This design was run with modified .lib files in place of the original ASAP7 PDK's. Gate delays, capacitances and power were changed (see the excerpt below), so these are not the results of the original ASAP7. The PDK's .lef, .gds and wire RC files are unchanged.

## src/rtl/temp_bram_arb.sv

```systemverilog
// temp_bram_arb
// Round-robin arbiter that shares one single-port BRAM between a write
// requester and a read requester. It issues at most one grant per cycle and
// drives the BRAM enables, address and write data from registers. It also
// returns read data two cycles after the read grant. A per-address
// "written" bitmap lets reads of never-written locations be flagged as misses.
//
// Parameters
//   DATA_WIDTH  width of write data, read data and BRAM data
//   ADDR_WIDTH  address width; the bitmap has 2**ADDR_WIDTH entries
//
// Ports
//   clk_i, rstn_i        clock, synchronous active-low reset
//   wr_req_i/addr/data   write request; held until wr_gnt_o
//   wr_gnt_o             one-cycle write grant pulse
//   rd_req_i/rd_addr_i   read request; held until rd_gnt_o
//   rd_gnt_o             one-cycle read grant pulse
//   rd_valid_o           one-cycle pulse qualifying rd_data_o / rd_miss_o
//   rd_data_o            read data, held between valid pulses
//   rd_miss_o            read hit an address with its written flag clear
//   clear_i              clears every written flag at the next edge
//   wr_temp_en_o         BRAM write enable
//   rd_temp_en_o         BRAM read enable
//   temp_addr_o          BRAM address, holds when idle
//   bram_din_o           BRAM write data, holds when idle
//   bram_dout_i          BRAM read data, registered by the BRAM
module temp_bram_arb #(
  parameter int unsigned DATA_WIDTH = 64,
  parameter int unsigned ADDR_WIDTH = 3
) (
  input  logic                  clk_i,
  input  logic                  rstn_i,
  input  logic                  wr_req_i,
  input  logic [ADDR_WIDTH-1:0] wr_addr_i,
  input  logic [DATA_WIDTH-1:0] wr_data_i,
  output logic                  wr_gnt_o,
  input  logic                  rd_req_i,
  input  logic [ADDR_WIDTH-1:0] rd_addr_i,
  output logic                  rd_gnt_o,
  output logic                  rd_valid_o,
  output logic [DATA_WIDTH-1:0] rd_data_o,
  output logic                  rd_miss_o,
  input  logic                  clear_i,
  output logic                  wr_temp_en_o,
  output logic                  rd_temp_en_o,
  output logic [ADDR_WIDTH-1:0] temp_addr_o,
  output logic [DATA_WIDTH-1:0] bram_din_o,
  input  logic [DATA_WIDTH-1:0] bram_dout_i
);

  localparam int unsigned DEPTH = 1 << ADDR_WIDTH;

  // Round-robin pointer: which requester wins when both are eligible.
  typedef enum logic {
    FAV_WR = 1'b0,
    FAV_RD = 1'b1
  } fav_t;

  fav_t             fav_q, fav_d;
  logic [DEPTH-1:0] flags_q, flags_d;

  logic wr_elig, rd_elig;
  logic grant_wr, grant_rd;

  // Read pipeline bookkeeping.
  // miss_gnt: miss status of the read currently showing rd_gnt_o.
  // rd_s1/miss_s1: the read whose data the BRAM presents this cycle.
  logic miss_gnt;
  logic rd_s1;
  logic miss_s1;

  // ------------------------------------------------------------------
  // Arbitration and bitmap next-state
  // ------------------------------------------------------------------
  always_comb begin
    wr_elig  = 1'b0;
    rd_elig  = 1'b0;
    grant_wr = 1'b0;
    grant_rd = 1'b0;
    fav_d    = fav_q;
    flags_d  = flags_q;

    // A request that is being granted this cycle is not eligible again,
    // so a requester holding req through its grant pulse is not re-granted.
    wr_elig  = wr_req_i & ~wr_gnt_o;
    rd_elig  = rd_req_i & ~rd_gnt_o;

    grant_wr = wr_elig & (~rd_elig | (fav_q == FAV_WR));
    grant_rd = rd_elig & ~grant_wr;

    if (grant_wr) begin
      fav_d = FAV_RD;
    end else if (grant_rd) begin
      fav_d = FAV_WR;
    end

    // Clear first so a coincident write grant still leaves its flag set.
    if (clear_i) begin
      flags_d = '0;
    end
    if (grant_wr) begin
      flags_d[wr_addr_i] = 1'b1;
    end
  end

  // ------------------------------------------------------------------
  // Registered grants, BRAM side and read return path
  // ------------------------------------------------------------------
  always_ff @(posedge clk_i) begin
    if (!rstn_i) begin
      fav_q        <= FAV_WR;
      flags_q      <= '0;
      wr_gnt_o     <= 1'b0;
      rd_gnt_o     <= 1'b0;
      wr_temp_en_o <= 1'b0;
      rd_temp_en_o <= 1'b0;
      temp_addr_o  <= '0;
      bram_din_o   <= '0;
      miss_gnt     <= 1'b0;
      rd_s1        <= 1'b0;
      miss_s1      <= 1'b0;
      rd_valid_o   <= 1'b0;
      rd_data_o    <= '0;
      rd_miss_o    <= 1'b0;
    end else begin
      fav_q        <= fav_d;
      flags_q      <= flags_d;
      wr_gnt_o     <= grant_wr;
      rd_gnt_o     <= grant_rd;
      wr_temp_en_o <= grant_wr;
      rd_temp_en_o <= grant_rd;

      if (grant_wr) begin
        temp_addr_o <= wr_addr_i;
        bram_din_o  <= wr_data_i;
      end else if (grant_rd) begin
        temp_addr_o <= rd_addr_i;
      end

      // The flag is sampled before this edge's update; a write granted at
      // an earlier edge has already set it.
      if (grant_rd) begin
        miss_gnt <= ~flags_q[rd_addr_i];
      end

      // BRAM samples rd_temp_en_o at the end of the grant cycle and presents
      // data during the following cycle; capture it at the end of that cycle.
      rd_s1 <= rd_gnt_o;
      if (rd_gnt_o) begin
        miss_s1 <= miss_gnt;
      end

      rd_valid_o <= rd_s1;
      if (rd_s1) begin
        rd_data_o <= bram_dout_i;
        rd_miss_o <= miss_s1;
      end
    end
  end

endmodule

```

## config.mk

```make
export PLATFORM = asap7
export DESIGN_NAME = temp_bram_arb
export DESIGN_NICKNAME = d
export VERILOG_FILES = /design/src/rtl/temp_bram_arb.sv
export SDC_FILE = /design/constraint.sdc
export NUM_CORES = 1
export LEC_CHECK = 0
export ABC_AREA = 1
export ABC_CLOCK_PERIOD_IN_PS = 440
export BUFFER_PORTS_ARGS = -buffer_cell BUFx2_ASAP7_75t_R
export CAP_MARGIN = 20
export CORE_UTILIZATION = 34
export CORNER = WC
export CTS_CLUSTER_DIAMETER = 10
export DETAILED_ROUTE_END_ITERATION = 16
export PLACE_DENSITY_LB_ADDON = 0.1
export SYNTH_ARGS = -nofsm -noshare
export SYNTH_HDL_FRONTEND = slang
export SYNTH_SLANG_ARGS = --single-unit
export WC_NLDM_LIB_FILES = /design/modified/asap7sc7p5t_AO_RVT_SS_nldm_211120.lib /design/modified/asap7sc7p5t_INVBUF_RVT_SS_nldm_220122.lib /design/modified/asap7sc7p5t_OA_RVT_SS_nldm_211120.lib /design/modified/asap7sc7p5t_SIMPLE_RVT_SS_nldm_211120.lib /design/modified/asap7sc7p5t_SEQ_RVT_SS_nldm_220123.lib
```

## constraint.sdc

```tcl
# times in ps, capacitances in fF
create_clock -name clk_i -period 440 [get_ports clk_i]
set_input_delay 44 -clock clk_i [delete_from_list [all_inputs] [get_ports clk_i]]
set_output_delay 44 -clock clk_i [all_outputs]
set_load 1 [all_outputs]
```

## asap7_excerpts/config.mk

```make
# Some lines of asap7/config.mk
# The design's config.mk overrides what is set with ?=.
export DONT_USE_CELLS          = *x1p*_ASAP7* *xp*_ASAP7*
export DONT_USE_CELLS          += SDF* ICG*
export PLACE_DENSITY ?= 0.60
export MIN_ROUTING_LAYER       ?= M2
export MIN_CLK_ROUTING_LAYER   ?= M4
export MAX_ROUTING_LAYER       ?= M7
```

## asap7_excerpts/tech.lef

```lef
# Some lines of asap7/lef/asap7_tech_1x_201209.lef
LAYER M1
  TYPE ROUTING ;
  DIRECTION VERTICAL ;
  PITCH 0.036 ;
  WIDTH 0.018 ;
END M1
LAYER M2
  TYPE ROUTING ;
  DIRECTION HORIZONTAL ;
  WIDTH 0.018 ;
  PITCH 0.045 0.036 ;
END M2
LAYER M3
  TYPE ROUTING ;
  DIRECTION VERTICAL ;
  PITCH 0.036 ;
  WIDTH 0.018 ;
END M3
LAYER M4
  TYPE ROUTING ;
  DIRECTION HORIZONTAL ;
  PITCH 0.048 ;
  WIDTH 0.024 ;
END M4
LAYER M5
  TYPE ROUTING ;
  DIRECTION VERTICAL ;
  PITCH 0.048 ;
  WIDTH 0.024 ;
END M5
LAYER M6
  TYPE ROUTING ;
  DIRECTION HORIZONTAL ;
  PITCH 0.064 ;
  WIDTH 0.032 ;
END M6
LAYER M7
  TYPE ROUTING ;
  DIRECTION VERTICAL ;
  PITCH 0.064 ;
  WIDTH 0.032 ;
  TYPE ROUTING ;
  DIRECTION VERTICAL ;
END M7
# Some lines of asap7/lef/asap7sc7p5t_28_R_1x_220121a.lef
SITE asap7sc7p5t
  CLASS CORE ;
  SIZE 0.054 BY 0.270 ;
END asap7sc7p5t
```

## asap7_excerpts/setRC.tcl

```tcl
# Some lines of asap7/setRC.tcl
# kohm/um and fF/um, for estimates until the routed wires are extracted.
set_layer_rc -layer M2 -resistance 4.62311E-02 -capacitance 1.84542E-01
set_layer_rc -layer M3 -resistance 3.63251E-02 -capacitance 1.53955E-01
set_layer_rc -layer M4 -resistance 2.03083E-02 -capacitance 1.89434E-01
set_layer_rc -layer M5 -resistance 1.93005E-02 -capacitance 1.71593E-01
set_layer_rc -layer M6 -resistance 1.18619E-02 -capacitance 1.76146E-01
set_layer_rc -layer M7 -resistance 1.25311E-02 -capacitance 1.47030E-01
set_wire_rc -signal -resistance 3.23151E-02 -capacitance 1.73323E-01
set_wire_rc -clock -resistance 5.13971E-02 -capacitance 1.44549E-01
```

## asap7_excerpts/modified/cells.lib

```liberty
/* modified .lib (not the original values) */
/* Excerpt of the modified library that the flow read. Cells: for some kinds of gate, the type with
   the most instances after synthesis of the first run. It also covers part of the worst setup path
   after layout of the first run. Some of that path's arcs have their delay table, with only the
   index points near the path's slews and loads. Further tables are examples, with their first few
   index points only. All files have the units and conditions of the first. Other cells, attributes
   and tables are omitted. */
/* /design/modified/asap7sc7p5t_AO_RVT_SS_nldm_211120.lib (modified) */
library (asap7sc7p5t_AO_RVT_SS_nldm_211120) {
  delay_model : table_lookup;
  capacitive_load_unit (1,ff);
  leakage_power_unit : "1pW";
  time_unit : "1ps";
  voltage_unit : "1V";
  input_threshold_pct_fall : 50;
  input_threshold_pct_rise : 50;
  nom_voltage : 0.63;
  output_threshold_pct_fall : 50;
  output_threshold_pct_rise : 50;
  slew_lower_threshold_pct_fall : 10;
  slew_lower_threshold_pct_rise : 10;
  slew_upper_threshold_pct_fall : 90;
  slew_upper_threshold_pct_rise : 90;
  lu_table_template (delay_template_7x7_x1) {
    variable_1 : input_net_transition;
    variable_2 : total_output_net_capacitance;
  }
  power_lut_template (power_template_7x7_x1) {
    variable_1 : input_transition_time;
    variable_2 : total_output_net_capacitance;
  }
  cell (AO21x1_ASAP7_75t_R) {
    area : 0.08748;
    leakage_power () {
      value : 2824.16;
    }
    pin (Y) {
      direction : output;
      function : "(A1 * A2) + (B)";
      internal_power () {
        related_pin : "B";
        when : "(!A1 * !A2)";
        rise_power (power_template_7x7_x1) {
          index_1 ("5, 10");
          index_2 ("0.72, 1.44, 2.88");
          values ( \
            "0.0610999, 0.0631042, 0.064636", \
            "0.05933, 0.0614119, 0.0630885" \
          );
        }
      }
    }
    pin (A1) {
      direction : input;
      capacitance : 0.401315;
    }
    pin (A2) {
      direction : input;
      capacitance : 0.412037;
    }
    pin (B) {
      direction : input;
      capacitance : 0.41273;
    }
  }
  cell (AOI21x1_ASAP7_75t_R) {
    area : 0.11664;
    pin (Y) {
      direction : output;
      function : "(!A1 * !B) + (!A2 * !B)";
      timing () {
        related_pin : "A2";
        timing_sense : negative_unate;
        timing_type : combinational;
        cell_fall (delay_template_7x7_x1) {
          index_1 ("10, 20");
          index_2 ("2.88, 5.76");
          values ( \
            "12.8196, 20.2446", \
            "14.4028, 21.8492" \
          );
        }
      }
    }
    pin (A1) {
      direction : input;
      capacitance : 0.802971;
    }
    pin (A2) {
      direction : input;
      capacitance : 0.690575;
    }
    pin (B) {
      direction : input;
      capacitance : 0.831753;
    }
  }
}
/* /design/modified/asap7sc7p5t_INVBUF_RVT_SS_nldm_220122.lib (modified) */
library (asap7sc7p5t_INVBUF_RVT_SS_nldm_211120) {
  lu_table_template (delay_template_7x7_x1) {
    variable_1 : input_net_transition;
    variable_2 : total_output_net_capacitance;
  }
  cell (BUFx2_ASAP7_75t_R) {
    area : 0.0729;
    leakage_power () {
      value : 2281.94;
    }
    pin (Y) {
      direction : output;
      function : "A";
    }
    pin (A) {
      direction : input;
      capacitance : 0.390005;
    }
  }
  cell (BUFx6f_ASAP7_75t_R) {
    area : 0.1458;
    pin (Y) {
      direction : output;
      function : "A";
      timing () {
        related_pin : "A";
        timing_sense : positive_unate;
        timing_type : combinational;
        cell_rise (delay_template_7x7_x1) {
          index_1 ("80, 160");
          index_2 ("11.52, 23.04, 46.08, 92.16");
          values ( \
            "52.7456, 65.4894, 90.5078, 140.126", \
            "66.3618, 79.146, 104.113, 153.693" \
          );
        }
      }
    }
    pin (A) {
      direction : input;
      capacitance : 0.861815;
    }
  }
  cell (INVx1_ASAP7_75t_R) {
    area : 0.04374;
    leakage_power () {
      value : 742.516;
    }
    pin (Y) {
      direction : output;
      function : "!A";
    }
    pin (A) {
      direction : input;
      capacitance : 0.64243;
    }
  }
  cell (INVx2_ASAP7_75t_R) {
    area : 0.05832;
    pin (Y) {
      direction : output;
      function : "!A";
      timing () {
        related_pin : "A";
        timing_sense : negative_unate;
        timing_type : combinational;
        cell_rise (delay_template_7x7_x1) {
          index_1 ("5, 10, 20");
          index_2 ("1.44, 2.88");
          values ( \
            "5.5475, 8.35752", \
            "6.56604, 9.42036", \
            "8.658, 11.6332" \
          );
        }
      }
    }
    pin (A) {
      direction : input;
      capacitance : 1.23139;
    }
  }
  cell (INVx3_ASAP7_75t_R) {
    area : 0.0729;
    pin (Y) {
      direction : output;
      function : "!A";
      timing () {
        related_pin : "A";
        timing_sense : negative_unate;
        timing_type : combinational;
        cell_rise (delay_template_7x7_x1) {
          index_1 ("20, 40, 80");
          index_2 ("23.04, 46.08");
          values ( \
            "35.8208, 65.3034", \
            "40.335, 69.8646", \
            "49.4138, 78.447" \
          );
        }
      }
    }
    pin (A) {
      direction : input;
      capacitance : 1.82281;
    }
  }
}
/* /design/modified/asap7sc7p5t_OA_RVT_SS_nldm_211120.lib (modified) */
library (asap7sc7p5t_OA_RVT_SS_nldm_211120) {
  lu_table_template (delay_template_7x7_x1) {
    variable_1 : input_net_transition;
    variable_2 : total_output_net_capacitance;
  }
  cell (OAI21x1_ASAP7_75t_R) {
    area : 0.11664;
    leakage_power () {
      value : 1985.58;
    }
    pin (Y) {
      direction : output;
      function : "(!A1 * !A2) + (!B)";
      timing () {
        related_pin : "A1";
        timing_sense : negative_unate;
        timing_type : combinational;
        cell_rise (delay_template_7x7_x1) {
          index_1 ("5, 10");
          index_2 ("0.72, 1.44");
          values ( \
            "14.5076, 18.9968", \
            "15.862, 20.3298" \
          );
        }
      }
    }
    pin (A1) {
      direction : input;
      capacitance : 0.874004;
    }
    pin (A2) {
      direction : input;
      capacitance : 0.743212;
    }
    pin (B) {
      direction : input;
      capacitance : 0.992426;
    }
  }
}
/* /design/modified/asap7sc7p5t_SIMPLE_RVT_SS_nldm_211120.lib (modified) */
library (asap7sc7p5t_SIMPLE_RVT_SS_nldm_211120) {
  lu_table_template (delay_template_7x7_x1) {
    variable_1 : input_net_transition;
    variable_2 : total_output_net_capacitance;
  }
  power_lut_template (power_template_7x7_x1) {
    variable_1 : input_transition_time;
    variable_2 : total_output_net_capacitance;
  }
  cell (AND3x1_ASAP7_75t_R) {
    area : 0.08748;
    leakage_power () {
      value : 1402.25;
    }
    pin (Y) {
      direction : output;
      function : "(A * B * C)";
      timing () {
        related_pin : "A";
        timing_sense : positive_unate;
        timing_type : combinational;
        cell_rise (delay_template_7x7_x1) {
          index_1 ("5, 10");
          index_2 ("0.72, 1.44, 2.88");
          values ( \
            "24.5959, 29.0702, 36.8326", \
            "25.5243, 29.9723, 37.7568" \
          );
        }
      }
    }
    pin (A) {
      direction : input;
      capacitance : 0.395041;
    }
    pin (B) {
      direction : input;
      capacitance : 0.368016;
    }
    pin (C) {
      direction : input;
      capacitance : 0.367447;
    }
  }
  cell (NAND2x1_ASAP7_75t_R) {
    area : 0.08748;
    leakage_power () {
      value : 1550.25;
    }
    pin (Y) {
      direction : output;
      function : "(!A) + (!B)";
      timing () {
        related_pin : "A";
        timing_sense : negative_unate;
        timing_type : combinational;
        cell_fall (delay_template_7x7_x1) {
          index_1 ("40, 80");
          index_2 ("0.72, 1.44, 2.88");
          values ( \
            "10.446, 12.7848, 16.9343", \
            "13.2956, 16.3852, 21.4782" \
          );
        }
      }
    }
    pin (A) {
      direction : input;
      capacitance : 0.795413;
    }
    pin (B) {
      direction : input;
      capacitance : 0.795022;
    }
  }
  cell (NOR2x1_ASAP7_75t_R) {
    area : 0.08748;
    leakage_power () {
      value : 1731.24;
    }
    pin (Y) {
      direction : output;
      function : "(!A * !B)";
      timing () {
        related_pin : "A";
        timing_sense : negative_unate;
        timing_type : combinational;
        cell_rise (delay_template_7x7_x1) {
          index_1 ("5, 10, 20");
          index_2 ("0.72, 1.44");
          values ( \
            "9.2035, 12.2726", \
            "10.2807, 13.3725", \
            "12.1455, 15.2604" \
          );
        }
      }
      internal_power () {
        related_pin : "B";
        rise_power (power_template_7x7_x1) {
          index_1 ("5, 10, 20");
          index_2 ("0.72, 1.44, 2.88");
          values ( \
            "0.14146, 0.143519, 0.144649", \
            "0.137667, 0.140137, 0.142202", \
            "0.134607, 0.136616, 0.1397" \
          );
        }
      }
    }
    pin (A) {
      direction : input;
      capacitance : 0.864989;
    }
    pin (B) {
      direction : input;
      capacitance : 0.879202;
    }
  }
  cell (OR3x1_ASAP7_75t_R) {
    area : 0.08748;
    leakage_power () {
      value : 1970.85;
    }
    pin (Y) {
      direction : output;
      function : "(A) + (B) + (C)";
      timing () {
        related_pin : "A";
        timing_sense : positive_unate;
        timing_type : combinational;
        cell_rise (delay_template_7x7_x1) {
          index_1 ("5, 10");
          index_2 ("0.72, 1.44");
          values ( \
            "14.4381, 18.0958", \
            "15.747, 19.4227" \
          );
        }
      }
    }
    pin (A) {
      direction : input;
      capacitance : 0.52172;
    }
    pin (B) {
      direction : input;
      capacitance : 0.485358;
    }
    pin (C) {
      direction : input;
      capacitance : 0.485853;
    }
  }
}
/* /design/modified/asap7sc7p5t_SEQ_RVT_SS_nldm_220123.lib (modified) */
library (asap7sc7p5t_SEQ_RVT_SS_nldm_220123) {
  lu_table_template (delay_template_7x7) {
    variable_1 : input_net_transition;
    variable_2 : total_output_net_capacitance;
  }
  power_lut_template (passive_power_template_7x1) {
    variable_1 : input_transition_time;
  }
  cell (DFFHQNx1_ASAP7_75t_R) {
    area : 0.2916;
    leakage_power () {
      value : 5540.9;
    }
    pin (QN) {
      direction : output;
      function : "IQN";
      timing () {
        related_pin : "CLK";
        timing_sense : non_unate;
        timing_type : rising_edge;
        cell_rise (delay_template_7x7) {
          index_1 ("20, 40");
          index_2 ("2.88, 5.76");
          values ( \
            "94.5251, 115.641", \
            "101.323, 122.435" \
          );
        }
      }
    }
    pin (CLK) {
      direction : input;
      capacitance : 0.415373;
      internal_power () {
        when : "(!D * !QN)";
        fall_power (passive_power_template_7x1) {
          index_1 ("5, 10, 20");
          values ( \
            "0.487406, 0.485135, 0.48071" \
          );
        }
      }
    }
    pin (D) {
      direction : input;
      capacitance : 0.487995;
    }
    ff (IQN,IQNN) {
      clocked_on : "CLK";
      next_state : "!D";
    }
  }
}
```

The following results are with the modified .lib, not the original.
======== Yosys cells after proc, flatten, opt, wreduce, memory -nomap -nowiden ========
Index checks and enable logic that the tools add are counted.
storage, ports and cells
  register bits after elaboration ......... 147
  logic and storage cells ................. 39
  output and inout port bits .............. 137
cells by class
  order comparisons ....................... 3
  bitwise gates (word level) .............. 12
  muxes and demuxes ....................... 10
  reductions and logical operators ........ 2
operators with widths
  cell                  number
  $mux W8               2
  $lt A3 B4 Y1 const B  2
  $or A8 B8 Y8          1
  $mux W3               2
  $not A1 Y1            6
  $and A1 B1 Y1         4
  $mux W1               4
  $bmux W1 S3           1
  $demux W1 S3          1
  $ge A3 B1 Y1 const B  1
  $reduce_bool A2 Y1    1
  $logic_and A1 B1 Y1   1
  $or A1 B1 Y1          1

======== Longest topological paths before layout ========
Gate-level depths: netlist of the first run.
  depth in word-level cells ............... 9
  gate-level depth with buffers ........... 8

======== Worst setup path after synthesis of the first run ========
Ideal clock, no wire load.
  kind .................................... register to register
  start ................................... register, netlist name rd_temp_en_o
  end ..................................... register bram_din_o[54]
  clock period less this slack ............ 258.4 ps
  cell stages (with the launch flop) ...... 9
  arrival time ............................ 231.1 ps
  setup slack ............................. 181.6 ps
  buffers on the path ..................... 2
  library setup time ...................... 27.3 ps
  cell sequence ........................... DFFHQNx1 -> NAND2x1 -> INVx2 -> AOI21x1 -> INVx2 -> BUFx12f -> BUFx4f -> AO21x1 -> NOR2x1
RTL lines
  what                  line  source
  to (signal assigned)  135   bram_din_o <= wr_data_i;
  to (decl)             47    output logic [DATA_WIDTH-1:0] bram_din_o,

======== Use of the excerpt's cells after synthesis of the first run ========
instances and area
  cell                          number  area (µm²)
  INVx1                         224     9.798
  DFFHQNx1                      147     42.865
  NOR2x1                        139     12.160
  AO21x1                        136     11.897
  AOI21x1                       85      9.914
  BUFx2                         32      2.333
  NAND2x1                       15      1.312
  OR3x1                         5       0.437
  OAI21x1                       4       0.467
  AND3x1                        4       0.350
  BUFx6f                        3       0.437
  INVx2                         3       0.175
  types not in the excerpt (6)  18      2.216
  total                         815     94.362

======== Cell delays on the worst setup path of the routed design of the first run ========
Extracted parasitics: loads include the wires, and delays are computed at the effective capacitance, not at the whole load.
launch
  kind .................................... register to register
  clock arrival at the launching flip-flop .. 113.1 ps
arc by arc
  cell      arc        edges         wire delay to the input (ps)  input transition (ps)  fanout  load capacitance (fF)  arc delay (ps)
  DFFHQNx1  CLK to QN  rise to rise  0.0                           21.9                   4       3.05                   96.3
  NAND2x1   A to Y     rise to fall  0.1                           61.6                   2       1.79                   15.8
  INVx2     A to Y     fall to rise  0.1                           16.2                   3       2.48                   9.9
  AOI21x1   A2 to Y    rise to fall  0.2                           13.2                   2       3.33                   14.3
  INVx3     A to Y     fall to rise  0.6                           23.9                   30      24.01                  33.3
  BUFx6f    A to Y     rise to rise  6.9                           80.3                   37      27.24                  64.4
  NOR2x1    B to Y     rise to fall  12.7                          87.0                   1       0.55                   17.8
  BUFx2     A to Y     fall to fall  0.0                           17.1                   1       1.06                   30.7
  NOR2x1    A to Y     fall to rise  0.1                           12.9                   1       0.67                   10.6
at the end point
  arrival time ............................ 427.1 ps
  data required time ...................... 532.6 ps
  setup slack ............................. 105.5 ps

The following results are with the modified .lib, not the original.
==> qor.csv, run 1 <==
metric,value,unit
status,completed,
hold_viol,0,
cap_violations,0,
synthFlopType,DFFHQNx1,
clock_latency,114,ps
worstMarginPinSlew,164,ps
wl,2.42,mm
netlist_area,94.4,sq um
leakage,2710,nW
gp_congestion,0.531,
grt_pass1_wl,3.67,mm
synth_cell_type_count,18,
drcViolationCount,0,
clkSlewWorstSetupHoldPaths,22,ps
first_iter_violations,116,
critPathArrivalTime,427,ps
avgSynthCellArea,0.116,sq um
setup_tns,0,ps
ys_top_cells_by_count,"224 x INVx1, 147 x DFFHQNx1, 139 x NOR2x1, 136 x AO21x1, 85 x AOI21x1",
clockBufferDepth,2,
dp_hpwl,1.62,mm
die_w,18.7,um
yosys-top-cells-area,"DFFHQNx1 45%, NOR2x1 13%, AO21x1 13%",
period_share,76.0,%
skew,8.28,ps
path_class,reg2reg,
wire_per_inst,1.51,um
core-area,274,sq um
boundaryPins,276,
synthCells,815,
rows,61,
yosysTopAreaCell,DFFHQNx1,
grt_max_degree,69,
diodes,0,
first_pass_iters,4,
min_path_type,in2reg,
yosysTopAreaCellShare,45.4,%
fmax,2.99,GHz
die_height,18.7,um
cts_buffers,17,
cp-end-kind,flip-flop,
cts_sinks,147,
ys_seq_area_share,45.4,%
nets,1616,
grtUsageTotal,8.14,%
ant_nets,0,
hold_ws,3.40,ps
yosys_warnings,1,
fp.dieArea,348,sq um
area_growth,58.8,%
viasPerCell,5.44,
grt_pass1_vias,8144,
finalSetupViolCount,0,
initial_utilization,34.4,%
cts-root-buf,BUFx4,
relSlewSlack,48.9,%
worst_ir_drop_vdd,2.57,mV
async_flop_share,0,%
grt_overflow,0,
finalMaxSlewViolations,0,
cts_tree,built,
cp-start-kind,flip-flop,
drive_gt1_share,48.9,%
vias,8764,
p_per_area,5400,nW/um^2
postCtsSetupBuffers,0,
rsz0062_at_grt,false,
finalCriticalPeriod,334,ps
crit_required,533,ps
fin_cells,1610,
portBuffers,275,
yosysMostFrequentCell,INVx1,
synth_seq_cells,147,
cp_max_fo,37,
syn_nets,954,
htreeDepth,4,
dp_cells,1172,
-- per-stage QoR --
step           setup slack (ps)  cell area, sq um  util, %  total power, W
2_1_floorplan               182              94.4        -        0.000460
3_3_place_gp                134               115     42.0        0.000503
3_5_place_dp                130               115     42.0        0.000503
4_1_cts                     111               138     50.3        0.000796
5_1_grt                    94.9               150     54.7        0.000835
6_report                    106               150     54.7        0.000809
-- logic make-up after synthesis --
kind of cell	synth area share, %
AO/OA/AOI/OAI	23.9
AND/OR/NAND/NOR	15.4
flip-flops	45.4
buffers and inverters	15.3
-- what timing repair did --
item	4_1_cts	5_1_grt
hold buffers	242	166
resized for setup	0	0
endpoints found under the hold margin	143	63
-- area by class of cell --
class	count	area (sq um)
fillers	1609	124
flip-flops and latches	147	42.9
clock inverters	8	0.656
repair buffers	692	51.1
multi-input cells	392	37.1
clock buffers	22	4.52
well taps	122	3.56
inverters	227	10.0
-- metal layers --
layer	vias up	routed length [um]	global-route usage (%)
M1	3743	-	-
M2	4413	886	16.6
M3	422	1180	16.4
M4	186	197	3.15
M5	0	161	3.77
M6	0	0	0
M7	-	0	0
-- where the power goes --
group / switching (W) / internal, W / total [W]
Combinational: 0.0000707 / 0.0000840 / 0.000157
Clock: 0.000119 / 0.000155 / 0.000274
Sequential: 0.0000107 / 0.000368 / 0.000379
-- worst max-delay path: stages (launching register included) --
cell,delay [ps]
DFFHQNx1,96
NAND2x1,16
INVx2,10
AOI21x1,14
INVx3,33
BUFx6f,64
NOR2x1,18
BUFx2,31
NOR2x1,11
-- state kept, by name (all words and copies together) (netlist names) --
| name | flops |
|---|---|
| bram_din_o | 64 |
| rd_data_o | 64 |
| flags_q | 8 |
| temp_addr_o | 3 |
| fav_q | 1 |
| miss_gnt | 1 |
| miss_s1 | 1 |
| rd_miss_o | 1 |
| rd_s1 | 1 |
| rd_temp_en_o | 1 |
| rd_valid_o | 1 |
| wr_temp_en_o | 1 |
-- worst paths after layout --
path	from	endpoint	slack [ps]	cells past startpoint
max	rd_temp_en_o	bram_din_o[44]	106	8
min	rstn_i	wr_temp_en_o	3	4
max reg2reg	rd_temp_en_o	bram_din_o[44]	106	8
min reg2reg	miss_s1	rd_miss_o	63	1
-- cells in the final DEF (no fill, tap or decap) --
master    Yosys  routed
NOR2x1      139     139
AOI21x1      85      85
NAND2x1      15      15
BUFx10        0      16
OR3x1         5       5
AND3x1        4       4
AND4x1        1       1
INVx1       224     222
INVx2         3       4
DFFHQNx2      0       1
BUFx2        32     683
AOI22x1       2       2
BUFx4         0       2
OAI21x1       4       4
BUFx6f        3       9
INVx4         0       2
INVx3         0       5
DFFHQNx1    147     146
AO21x1      136     136
BUFx12f       1       4
INVx5         0       2
NAND3x1       1       1
Power figures use the tool's default switching activity.
==> run 2: changes to the inputs <==
--- a/config.mk
+++ b/config.mk
@@ -6,7 +6,7 @@
 export NUM_CORES = 1
 export LEC_CHECK = 0
 export ABC_AREA = 1
-export ABC_CLOCK_PERIOD_IN_PS = 440
+export ABC_CLOCK_PERIOD_IN_PS = 280
 export BUFFER_PORTS_ARGS = -buffer_cell BUFx2_ASAP7_75t_R
 export CAP_MARGIN = 20
 export CORE_UTILIZATION = 34
==> constraint.sdc (replaced) <==
# times in ps, capacitances in fF
create_clock -name clk_i -period 280 [get_ports clk_i]
set_input_delay 28 -clock clk_i [delete_from_list [all_inputs] [get_ports clk_i]]
set_output_delay 28 -clock clk_i [all_outputs]
set_load 1 [all_outputs]
The following results are with the modified .lib, not the original.
==> qor.csv, run 2 (synthesis gave the netlist of run 1 again) <==
metric,value,unit
status,finished with violations,
violations,setup timing,
cp.buffers_inverters,2,
layout_setup_ws,-10.1,ps
ant_nets,0,
place_area,117,sq um
cp-start-kind,flip-flop,
final_core_util,57.5,%
htreeDepth,4,
crit_required,252,ps
rsz0062_at_grt,true,
worst_ir_drop_vdd,4.36,mV
wire_per_inst,1.49,um
cap_violations,0,
finalMaxSlewViolations,0,
crit_chain,INVx1 > BUFx3,
wl,2.53,mm
fmax,3.45,GHz
boundaryPins,276,
seqPwrFrac,46.5,%
clkPwrFrac,32.7,%
skew,7.31,ps
finalCriticalPeriod,290,ps
dp_hpwl,1.67,mm
cp-end-kind,output pin,
grt_overflow,0,
cts_buffers,17,
drcViolationCount,0,
grt_max_degree,37,
leakage,2880,nW
first_pass_iters,3,
switching_share,25.7,%
nets,1701,
drive_gt1_share,51.7,%
clockBufferDepth,2,
crit_path_top_delay_cell,DFFHQNx1,
hp-start,bram_dout_i[10],
mostFrequentLayoutCells,"748 x BUFx2, 222 x INVx1, 146 x DFFHQNx1, 139 x NOR2x1, 136 x AO21x1",
critPathArrivalTime,262,ps
rows,61,
die_w,18.7,um
r2r_start,wr_temp_en_o,
portBuffers,275,
cp_max_fo,3,
fp.dieArea,348,sq um
reg2reg_to,bram_din_o[50],
min_path_type,in2reg,
initial_utilization,34.4,%
setup_tns,-19.2,ps
whs_endpoint,rd_data_o[10],
internal-power,0.000949,W
crit_start,rd_temp_en_o,
grtUsageTotal,8.25,%
hold_depth,6,
hold_viol,0,
worstMarginPinSlew,113,ps
first_iter_violations,148,
vias,9102,
cpPeakStageDelay,97,ps
path_class,reg2out,
viasPerCell,5.36,
regToRegSetupSlack,6,ps
core-area,274,sq um
fill_cells,1508,
diodes,0,
grt_pass1_vias,8262,
design_area,158,sq um
clock_latency,112,ps
critical-path-top-delay-family,flip-flops,
gp_congestion,0.538,
pwr-share-comb,20.8,%
cts-root-buf,BUFx4,
reg_top3,"bram_din_o (64), rd_data_o (64), flags_q (8)",
period_share,104,%
clkSlewWorstSetupHoldPaths,23,ps
cts_sinks,147,
die_height,18.7,um
area_growth,67.1,%
worstRegToRegCells,7,
relSlewSlack,64.8,%
finalSetupViolCount,2,
grt_pass1_wl,3.74,mm
layout_commonest_cell,BUFx2,
p_per_area,8120,nW/um^2
cts_tree,built,
switching_power,0.000329,W
## run 2: stage by stage
stage                     std cells  power (W)  setup WS (ps)  hold slack, ps
after floorplan                 815   0.000722           21.6            23.2
after global placement         1185   0.000796           24.8            48.8
after detailed placement       1185   0.000796           21.2            49.1
after CTS                      1462    0.00125          -20.6           -69.4
after global routing           1697    0.00132          -27.3          0.0355
final                          1697    0.00128          -10.1            5.43
## run 2: final cells by class
class	instances	area (sq um)	share of cell area, %
well taps	122	3.56	2.26
clock buffers	21	4.02	2.55
multi-input cells	392	37.1	23.5
repair buffers	777	59.0	37.5
inverters	227	10.0	6.37
clock inverters	11	0.991	0.629
flip-flops and latches	147	42.9	27.2
## run 2: how the worst max path moves through the flow
stage	end	cells after the start
3_5_place_dp	bram_din_o[50]	7
6_report	rd_temp_en_o	2
4_1_cts	rd_temp_en_o	2
2_1_floorplan	bram_din_o[54]	8
5_1_grt	rd_temp_en_o	2
3_3_place_gp	bram_din_o[50]	7
## run 2: timing repair
item / 4_1_cts / 5_1_grt
endpoints found under the hold margin: 143 / 87
pin swaps: 0 / 1
resized for setup: 2 / 11
hold buffers: 245 / 233
setup endpoints to repair: 2 / 40
setup buffers: 1 / 1
gates cloned: 0 / 1
## run 2: worst min-delay path, cell delays in order
cell and delay [ps]:
BUFx2 23, BUFx2 26, BUFx2 26, INVx1 6, BUFx2 22, AOI21x1 7
## run 2: routing by layer
layer / wire (um) / share of wire (%) / global-route usage (%) / vias to the layer above
M1: - / - / - / 3915
M6: 0 / 0 / 0 / 0
M2: 921 / 36 / 16.5 / 4570
M4: 175 / 6.9 / 2.82 / 196
M7: 0 / 0 / 0 / -
M5: 170 / 6.7 / 3.89 / 0
M3: 1260 / 50 / 17.2 / 421
## run 2: power groups by stage
stage | Clock, W | Sequential [W] | Combinational [W]
5_1_grt | 0.000443 | 0.000597 | 0.000283
2_1_floorplan | 0 | 0.000609 | 0.000113
3_3_place_gp | 0 | 0.000612 | 0.000184
6_report | 0.000419 | 0.000595 | 0.000266
4_1_cts | 0.000428 | 0.000595 | 0.000224
3_5_place_dp | 0 | 0.000612 | 0.000184
